[src/rtl/tcp_tx_state_machine_if.sv]
// Bundle of the handshake and data signals of the TCP transmit connection initiator.
// Latency: none (wiring only).
// Backpressure: TX_DATA_READY flows from slave to master; other signals are strobes.
//
// master: request/close pulses, receive-path packet strobe, outbound order payload.
// slave : the state machine; returns ready, packet strobe/word and status flags.
interface tcp_tx_state_machine_if;
  logic        CONNECT;
  logic        CLOSE;
  logic        RX_PACKET_READY;
  logic [31:0] RX_PAYLOAD_DATA;
  logic        TX_DATA_VALID;
  logic [23:0] TX_DATA;
  logic        TX_DATA_READY;
  logic        PACKET_READY_OUT;
  logic [31:0] PAYLOAD_DATA_OUT;
  logic        CONNECTED;
  logic        CONN_FAILED;

  modport master (
    output CONNECT, CLOSE, RX_PACKET_READY, RX_PAYLOAD_DATA, TX_DATA_VALID, TX_DATA,
    input  TX_DATA_READY, PACKET_READY_OUT, PAYLOAD_DATA_OUT, CONNECTED, CONN_FAILED
  );

  modport slave (
    input  CONNECT, CLOSE, RX_PACKET_READY, RX_PAYLOAD_DATA, TX_DATA_VALID, TX_DATA,
    output TX_DATA_READY, PACKET_READY_OUT, PAYLOAD_DATA_OUT, CONNECTED, CONN_FAILED
  );
endinterface

[src/rtl/tcp_tx_state_machine.sv]
// TCP transmit-side connection initiator: SYN/SYN+ACK/ACK open, SYN retransmit, data framing, FIN+ACK close.
// Latency: one cycle from input event (CONNECT, RX packet, TX accept, CLOSE) to registered packet strobe.
// Backpressure: TX_DATA_READY is high only in EST without CLOSE; a same-cycle peer FIN drops accepted data.
//
// Ports: CLK, RESET_N (async active-low) plus the slave side of tcp_tx_state_machine_if.
// Packet word: [31:24] flags (bit0 SYN, bit1 ACK, bit2 FIN), [23:0] payload.
module tcp_tx_state_machine #(
  parameter int SYN_TIMEOUT = 1000,
  parameter int MAX_RETRIES = 3
) (
  input  logic                    CLK,
  input  logic                    RESET_N,
  tcp_tx_state_machine_if.slave   bus
);

  localparam int TW = $clog2(SYN_TIMEOUT + 1);
  localparam int RW = (MAX_RETRIES > 0) ? $clog2(MAX_RETRIES + 1) : 1;

  localparam logic [31:0] PKT_SYN     = 32'h0100_0000;
  localparam logic [31:0] PKT_ACK     = 32'h0200_0000;
  localparam logic [31:0] PKT_FIN_ACK = 32'h0600_0000;
  localparam logic [7:0]  FLAGS_DATA  = 8'h02;

  typedef enum logic [1:0] {
    S_IDLE,
    S_SYN_SENT,
    S_EST,
    S_FAILED
  } state_t;

  state_t        state_q, state_d;
  logic [TW-1:0] timer_q, timer_d;
  logic [RW-1:0] retry_q, retry_d;
  logic          pkt_vld_q, pkt_vld_d;
  logic [31:0]   pkt_dat_q, pkt_dat_d;
  logic          connected_q, connected_d;
  logic          failed_q, failed_d;

  logic [7:0]    rx_flags;
  logic          rx_syn_ack;
  logic          rx_fin;
  logic          tx_rdy;
  logic          tx_accept;
  logic          timeout;
  logic          unused_rx;

  assign rx_flags   = bus.RX_PAYLOAD_DATA[31:24];
  assign rx_syn_ack = bus.RX_PACKET_READY & rx_flags[0] & rx_flags[1];
  assign rx_fin     = bus.RX_PACKET_READY & rx_flags[2];
  assign tx_rdy     = (state_q == S_EST) & ~bus.CLOSE;
  assign tx_accept  = bus.TX_DATA_VALID & tx_rdy;
  // Timer is cleared on the SYN edge, so reaching SYN_TIMEOUT-1 here means the
  // next edge is exactly SYN_TIMEOUT cycles after the SYN strobe.
  assign timeout    = (timer_q == TW'(SYN_TIMEOUT - 1));
  assign unused_rx  = ^{bus.RX_PAYLOAD_DATA[31:27], bus.RX_PAYLOAD_DATA[23:0]};

  always_comb begin
    state_d   = state_q;
    timer_d   = '0;
    retry_d   = retry_q;
    pkt_vld_d = 1'b0;
    pkt_dat_d = pkt_dat_q;

    case (state_q)
      S_IDLE, S_FAILED: begin
        if (bus.CONNECT) begin
          pkt_vld_d = 1'b1;
          pkt_dat_d = PKT_SYN;
          retry_d   = '0;
          state_d   = S_SYN_SENT;
        end
      end

      S_SYN_SENT: begin
        // SYN+ACK takes priority over a coincident timeout.
        if (rx_syn_ack) begin
          pkt_vld_d = 1'b1;
          pkt_dat_d = PKT_ACK;
          state_d   = S_EST;
        end else if (timeout) begin
          if (retry_q < RW'(MAX_RETRIES)) begin
            pkt_vld_d = 1'b1;
            pkt_dat_d = PKT_SYN;
            retry_d   = retry_q + 1'b1;
          end else begin
            state_d   = S_FAILED;
          end
        end else begin
          timer_d = timer_q + 1'b1;
        end
      end

      S_EST: begin
        // CLOSE and peer FIN share one FIN+ACK; a data word accepted in the
        // same cycle as a peer FIN is dropped.
        if (bus.CLOSE || rx_fin) begin
          pkt_vld_d = 1'b1;
          pkt_dat_d = PKT_FIN_ACK;
          state_d   = S_IDLE;
        end else if (tx_accept) begin
          pkt_vld_d = 1'b1;
          pkt_dat_d = {FLAGS_DATA, bus.TX_DATA};
        end
      end

      default: state_d = S_IDLE;
    endcase

    connected_d = (state_d == S_EST);
    failed_d    = (state_d == S_FAILED);
  end

  always_ff @(posedge CLK or negedge RESET_N) begin
    if (!RESET_N) begin
      state_q     <= S_IDLE;
      timer_q     <= '0;
      retry_q     <= '0;
      pkt_vld_q   <= 1'b0;
      pkt_dat_q   <= '0;
      connected_q <= 1'b0;
      failed_q    <= 1'b0;
    end else begin
      state_q     <= state_d;
      timer_q     <= timer_d;
      retry_q     <= retry_d;
      pkt_vld_q   <= pkt_vld_d;
      pkt_dat_q   <= pkt_dat_d;
      connected_q <= connected_d;
      failed_q    <= failed_d;
    end
  end

  assign bus.TX_DATA_READY    = tx_rdy;
  assign bus.PACKET_READY_OUT = pkt_vld_q;
  assign bus.PAYLOAD_DATA_OUT = pkt_dat_q;
  assign bus.CONNECTED        = connected_q;
  assign bus.CONN_FAILED      = failed_q;

endmodule

[src/flat_wrapper.sv]
// flat-port wrapper written by rule: the top's interface ports become plain ports
module tcp_tx_state_machine_flat 
#(
  parameter int SYN_TIMEOUT = 1000,
  parameter int MAX_RETRIES = 3
)
  (CLK, RESET_N, bus_CONNECT, bus_CLOSE, bus_RX_PACKET_READY, bus_RX_PAYLOAD_DATA, bus_TX_DATA_VALID, bus_TX_DATA, bus_TX_DATA_READY, bus_PACKET_READY_OUT, bus_PAYLOAD_DATA_OUT, bus_CONNECTED, bus_CONN_FAILED);
  tcp_tx_state_machine_if bus_i ();
  input  logic CLK;
  input  logic RESET_N;
  input wire logic [$bits(bus_i.CONNECT)-1:0] bus_CONNECT;
  input wire logic [$bits(bus_i.CLOSE)-1:0] bus_CLOSE;
  input wire logic [$bits(bus_i.RX_PACKET_READY)-1:0] bus_RX_PACKET_READY;
  input wire logic [$bits(bus_i.RX_PAYLOAD_DATA)-1:0] bus_RX_PAYLOAD_DATA;
  input wire logic [$bits(bus_i.TX_DATA_VALID)-1:0] bus_TX_DATA_VALID;
  input wire logic [$bits(bus_i.TX_DATA)-1:0] bus_TX_DATA;
  output wire logic [$bits(bus_i.TX_DATA_READY)-1:0] bus_TX_DATA_READY;
  output wire logic [$bits(bus_i.PACKET_READY_OUT)-1:0] bus_PACKET_READY_OUT;
  output wire logic [$bits(bus_i.PAYLOAD_DATA_OUT)-1:0] bus_PAYLOAD_DATA_OUT;
  output wire logic [$bits(bus_i.CONNECTED)-1:0] bus_CONNECTED;
  output wire logic [$bits(bus_i.CONN_FAILED)-1:0] bus_CONN_FAILED;
  assign bus_i.CONNECT = bus_CONNECT;
  assign bus_i.CLOSE = bus_CLOSE;
  assign bus_i.RX_PACKET_READY = bus_RX_PACKET_READY;
  assign bus_i.RX_PAYLOAD_DATA = bus_RX_PAYLOAD_DATA;
  assign bus_i.TX_DATA_VALID = bus_TX_DATA_VALID;
  assign bus_i.TX_DATA = bus_TX_DATA;
  assign bus_TX_DATA_READY = bus_i.TX_DATA_READY;
  assign bus_PACKET_READY_OUT = bus_i.PACKET_READY_OUT;
  assign bus_PAYLOAD_DATA_OUT = bus_i.PAYLOAD_DATA_OUT;
  assign bus_CONNECTED = bus_i.CONNECTED;
  assign bus_CONN_FAILED = bus_i.CONN_FAILED;
  tcp_tx_state_machine #(.SYN_TIMEOUT(SYN_TIMEOUT), .MAX_RETRIES(MAX_RETRIES)) u_core (.CLK(CLK), .RESET_N(RESET_N), .bus(bus_i));
endmodule
[config.mk]
export PLATFORM = asap7
export DESIGN_NAME = tcp_tx_state_machine_flat
export DESIGN_NICKNAME = d
export VERILOG_FILES = /design/src/rtl/tcp_tx_state_machine_if.sv /design/src/rtl/tcp_tx_state_machine.sv /design/src/flat_wrapper.sv
export SDC_FILE = /design/constraint.sdc
export NUM_CORES = 1
export LEC_CHECK = 0
export ABC_AREA = 1
export BUFFER_PORTS_ARGS = -buffer_cell BUFx3_ASAP7_75t_R
export CORE_MARGIN = 2
export CORE_UTILIZATION = 40
export CORNER = BC
export DETAILED_ROUTE_END_ITERATION = 6
export GPL_ROUTABILITY_DRIVEN = 0
export GPL_TIMING_DRIVEN = 0
export MAX_ROUTING_LAYER = M5
export PLACE_DENSITY_LB_ADDON = 0.3
export SYNTH_ARGS = -nofsm -noshare
export SYNTH_HDL_FRONTEND = slang
export SYNTH_SLANG_ARGS = --single-unit
[constraint.sdc]
# times in ps, capacitances in fF
create_clock -name CLK -period 180 [get_ports CLK]
set_input_delay 18 -clock CLK [delete_from_list [all_inputs] [get_ports CLK]]
set_output_delay 18 -clock CLK [all_outputs]
set_load 1 [all_outputs]
==> impl_metrics.tcl <==
set metrics [dict create \
    route.detailed.drc 0 \
    fillers 541 \
    die_x_um 14.2 \
    crit_path_start_kind "register" \
    synth_warnings 1 \
    yosys-top-cells-area "DFFASRHQNx1 40%, NOR3x1 9.2%, NOR2x2 8.1%, AOI21x1 7.8%, AND3x1 6.7%" \
    numCtsBuffers 5 \
    cpPeakStageDelay_ps 52 \
    hp-class "in -> async" \
    finalCritPeriodShare 1.08 \
    r2r_cells 8 \
    whs_ps -7.59 \
    regToRegEndpoint "u_core.bus.PAYLOAD_DATA_OUT[12]$_DFFE_PN0P_" \
    p_per_area_nw_per_um2 36000 \
    grt_max_degree 45 \
    core_area_sq_um 101 \
    cap_viol_max_count 0 \
    clock_sinks 44 \
    tns_ps -322 \
    ys_seq_elements 44 \
    r2r-start "u_core.state_q[0]$_DFF_PN0_" \
    required_ps 208 \
    routed_wl_um 862 \
    vdd.ir_drop.worst_uv 11900 \
    fin_nets 504 \
    port_buffers 63 \
    grt_overflow_total 0 \
    die_h_um 14.2 \
    cts_tree "done" \
    relSlewSlack 0.652 \
    setup.worst_path.end_class "register" \
    p_switching_uw 836 \
    fin_ws_ps -14.9 \
    via_per_inst 5.63 \
    setup_viol 32 \
    hold_violations 6 \
    drtPass1Iterations 4 \
    ant_nets 0 \
    cts_max_level 2 \
    path_clk_slew_ps 30 \
    crit_type "reg -> reg" \
    fmaxAchievable_mhz 5130 \
    synth_area_sq_um 41.6 \
    syn_avg_cell_area_sq_um 0.145 \
    n_antenna_cell 0 \
    clock_latency_ps 41 \
    synth.distinct_cells 28 \
    mostFrequentLayoutCells "94 x BUFx3, 44 x INVx1, 44 x DFFASRHQNx1, 44 x TIEHIx1, 32 x AND3x1" \
    rows 37 \
    outcome "complete, but fails checks" \
    root_buffer "BUFx2" \
    dpl.hpwl_um 653 \
    crit_arrival_ps 223 \
    drtIter0Drc 68 \
    placedInstanceArea_sq_um 51.5 \
    area_delta_synth_final_pct 36.6 \
    slowest_stage "DFFASRHQNx1" \
    pwr-share-clk 0.126 \
    num_io_pins 98 \
    yosys.area.top_type_share 0.401 \
    drt-wirelength-per-cell_um 1.67 \
    final_cell_area_sq_um 56.9 \
    drive_gt1_frac 0.395 \
    drv_slew 0 \
    reg2reg_slack_ps -15 \
    p_sw_frac 0.407 \
    final_common_cell "BUFx3" \
    p_seq_frac 0.288 \
    start_util 0.413 \
    synth_seq_area_share 0.401 \
    dieArea_sq_um 202 \
    cp_max_fo 8 \
    worstMarginPinSlew_ps 111 \
    grt_pass1_wl_mm 1.37 \
    vias 2911 \
    min_period_ps 195 \
    yosys.area.top_type "DFFASRHQNx1" \
    path_cells "INVx3, NAND2x2, NOR2x2, NAND2x2, NAND3x2, BUFx6f, NOR3x1, NOR2x2" \
    p_leak_uw 0.0305 \
    p_int_uw 1220 \
    totalPowerFinal_uw 2050 \
    violations "negative hold slack, negative setup slack" \
    p_comb_frac 0.586 \
    grt_pass1_vias 2867 \
    fin_skew_ps 4.38 \
    gr-usage-all-layers 0.0690 \
    synthCells 287 \
    clockBufferDepth 2 \
    rsz0062_at_grt "yes" \
]
==> worst max-delay path, delay by kind of cell, from the launching register on <==
kind	cells	cell delay [ps]
AND/OR/NAND/NOR	6	86
buffers and inverters	2	37
flip-flops	1	52
==> cell type report <==
cell class / count / area [sq um] / share of cell area
multi-input combinational: 175 / 21.5 / 0.377
buffer: 18 / 2.08 / 0.0366
tap: 74 / 2.16 / 0.0379
inverter: 48 / 2.25 / 0.0395
sequential: 44 / 16.7 / 0.293
tie: 49 / 2.14 / 0.0377
timing repair buffer: 101 / 9.11 / 0.160
clock buffer: 8 / 1.01 / 0.0177
==> cells in the mapped netlist <==
cell type,number
INVx1,45
DFFASRHQNx1,44
AND3x1,32
AOI21x1,28
NOR3x1,24
NOR2x1,23
NOR2x2,23
NAND2x1,13
BUFx2,10
NAND3x1,7
OAI21x1,7
BUFx3,4
AND2x2,3
AO21x1,3
NAND2x2,3
BUFx12f,2
INVx3,2
NAND3x2,2
OR4x1,2
XNOR2x2,2
BUFx4f,1
BUFx6f,1
INVx6,1
OA21x2,1
OR2x2,1
TIEHIx1,1
TIELOx1,1
XOR2x2,1
==> worst max-delay path by stage <==
stage | start | to | slack (ps) | depth (start not counted)
floorplan | u_core.state_q[0]$_DFF_PN0_ | u_core.bus.PAYLOAD_DATA_OUT[5]$_DFFE_PN0P_ | -21 | 9
global placement | u_core.state_q[0]$_DFF_PN0_ | u_core.bus.PAYLOAD_DATA_OUT[21]$_DFFE_PN0P_ | -33 | 8
detailed placement | u_core.state_q[0]$_DFF_PN0_ | u_core.bus.PAYLOAD_DATA_OUT[17]$_DFFE_PN0P_ | -35 | 8
CTS | u_core.state_q[0]$_DFF_PN0_ | u_core.bus.PAYLOAD_DATA_OUT[23]$_DFFE_PN0P_ | -12 | 9
global route | u_core.state_q[0]$_DFF_PN0_ | u_core.bus.PAYLOAD_DATA_OUT[12]$_DFFE_PN0P_ | -21 | 8
finish | u_core.state_q[0]$_DFF_PN0_ | u_core.bus.PAYLOAD_DATA_OUT[12]$_DFFE_PN0P_ | -15 | 8
==> cell families after synthesis <==
kind of cell	Yosys count	synth area share
DFF	44	0.401
AOI/OAI and AO/OA	39	0.107
and+or+nand+nor	133	0.381
other	2	0.00210
xor gates and xnor gates	3	0.0116
buffers and inverters	66	0.0984
==> power by group through the flow <==
stage | clock network (uW) | logic, uW | registers, uW
2_1_floorplan | 0 | 793 | 605
3_3_place_gp | 0 | 1060 | 610
3_5_place_dp | 0 | 1070 | 613
4_1_cts | 261 | 1190 | 590
5_1_grt | 272 | 1270 | 598
6_report | 258 | 1200 | 590
==> routing by layer <==
metal	routed length [um]	GRT usage
M6	0	-
M3	384	0.100
M5	54	0.0193
M2	335	0.116
M4	86	0.0248
M7	0	-
==> repair_timing <==
action | in CTS | in global routing
setup buffers | 25 | 8
gates cloned | 2 | 1
setup endpoints to repair | 40 | 39
resized for setup | 12 | 11
endpoints found under the hold margin | 45 | 0
hold buffers | 3 | 0
pin swaps | 16 | 11
==> registers in the layout, summed over array words and instances, names as in the netlist <==
register / flops
u_core.bus.PAYLOAD_DATA_OUT: 27
u_core.timer_q: 10
u_core.retry_q: 2
u_core.state_q: 2
u_core.bus.CONNECTED: 1
u_core.bus.CONN_FAILED: 1
u_core.bus.PACKET_READY_OUT: 1
==> per-stage QoR <==
step | hold slack [ps] | setup WS (ps) | cells | utilization
after floorplan | 1.10 | -20.7 | 334 | -
after global placement | 36.5 | -33.3 | 471 | 0.511
after detailed placement | 36.6 | -35.3 | 471 | 0.511
after CTS | 0.0379 | -12.4 | 509 | 0.551
after global routing | -5.53 | -21.4 | 517 | 0.564
final | -7.59 | -14.9 | 517 | 0.564
Power figures use the tool's default switching activity.
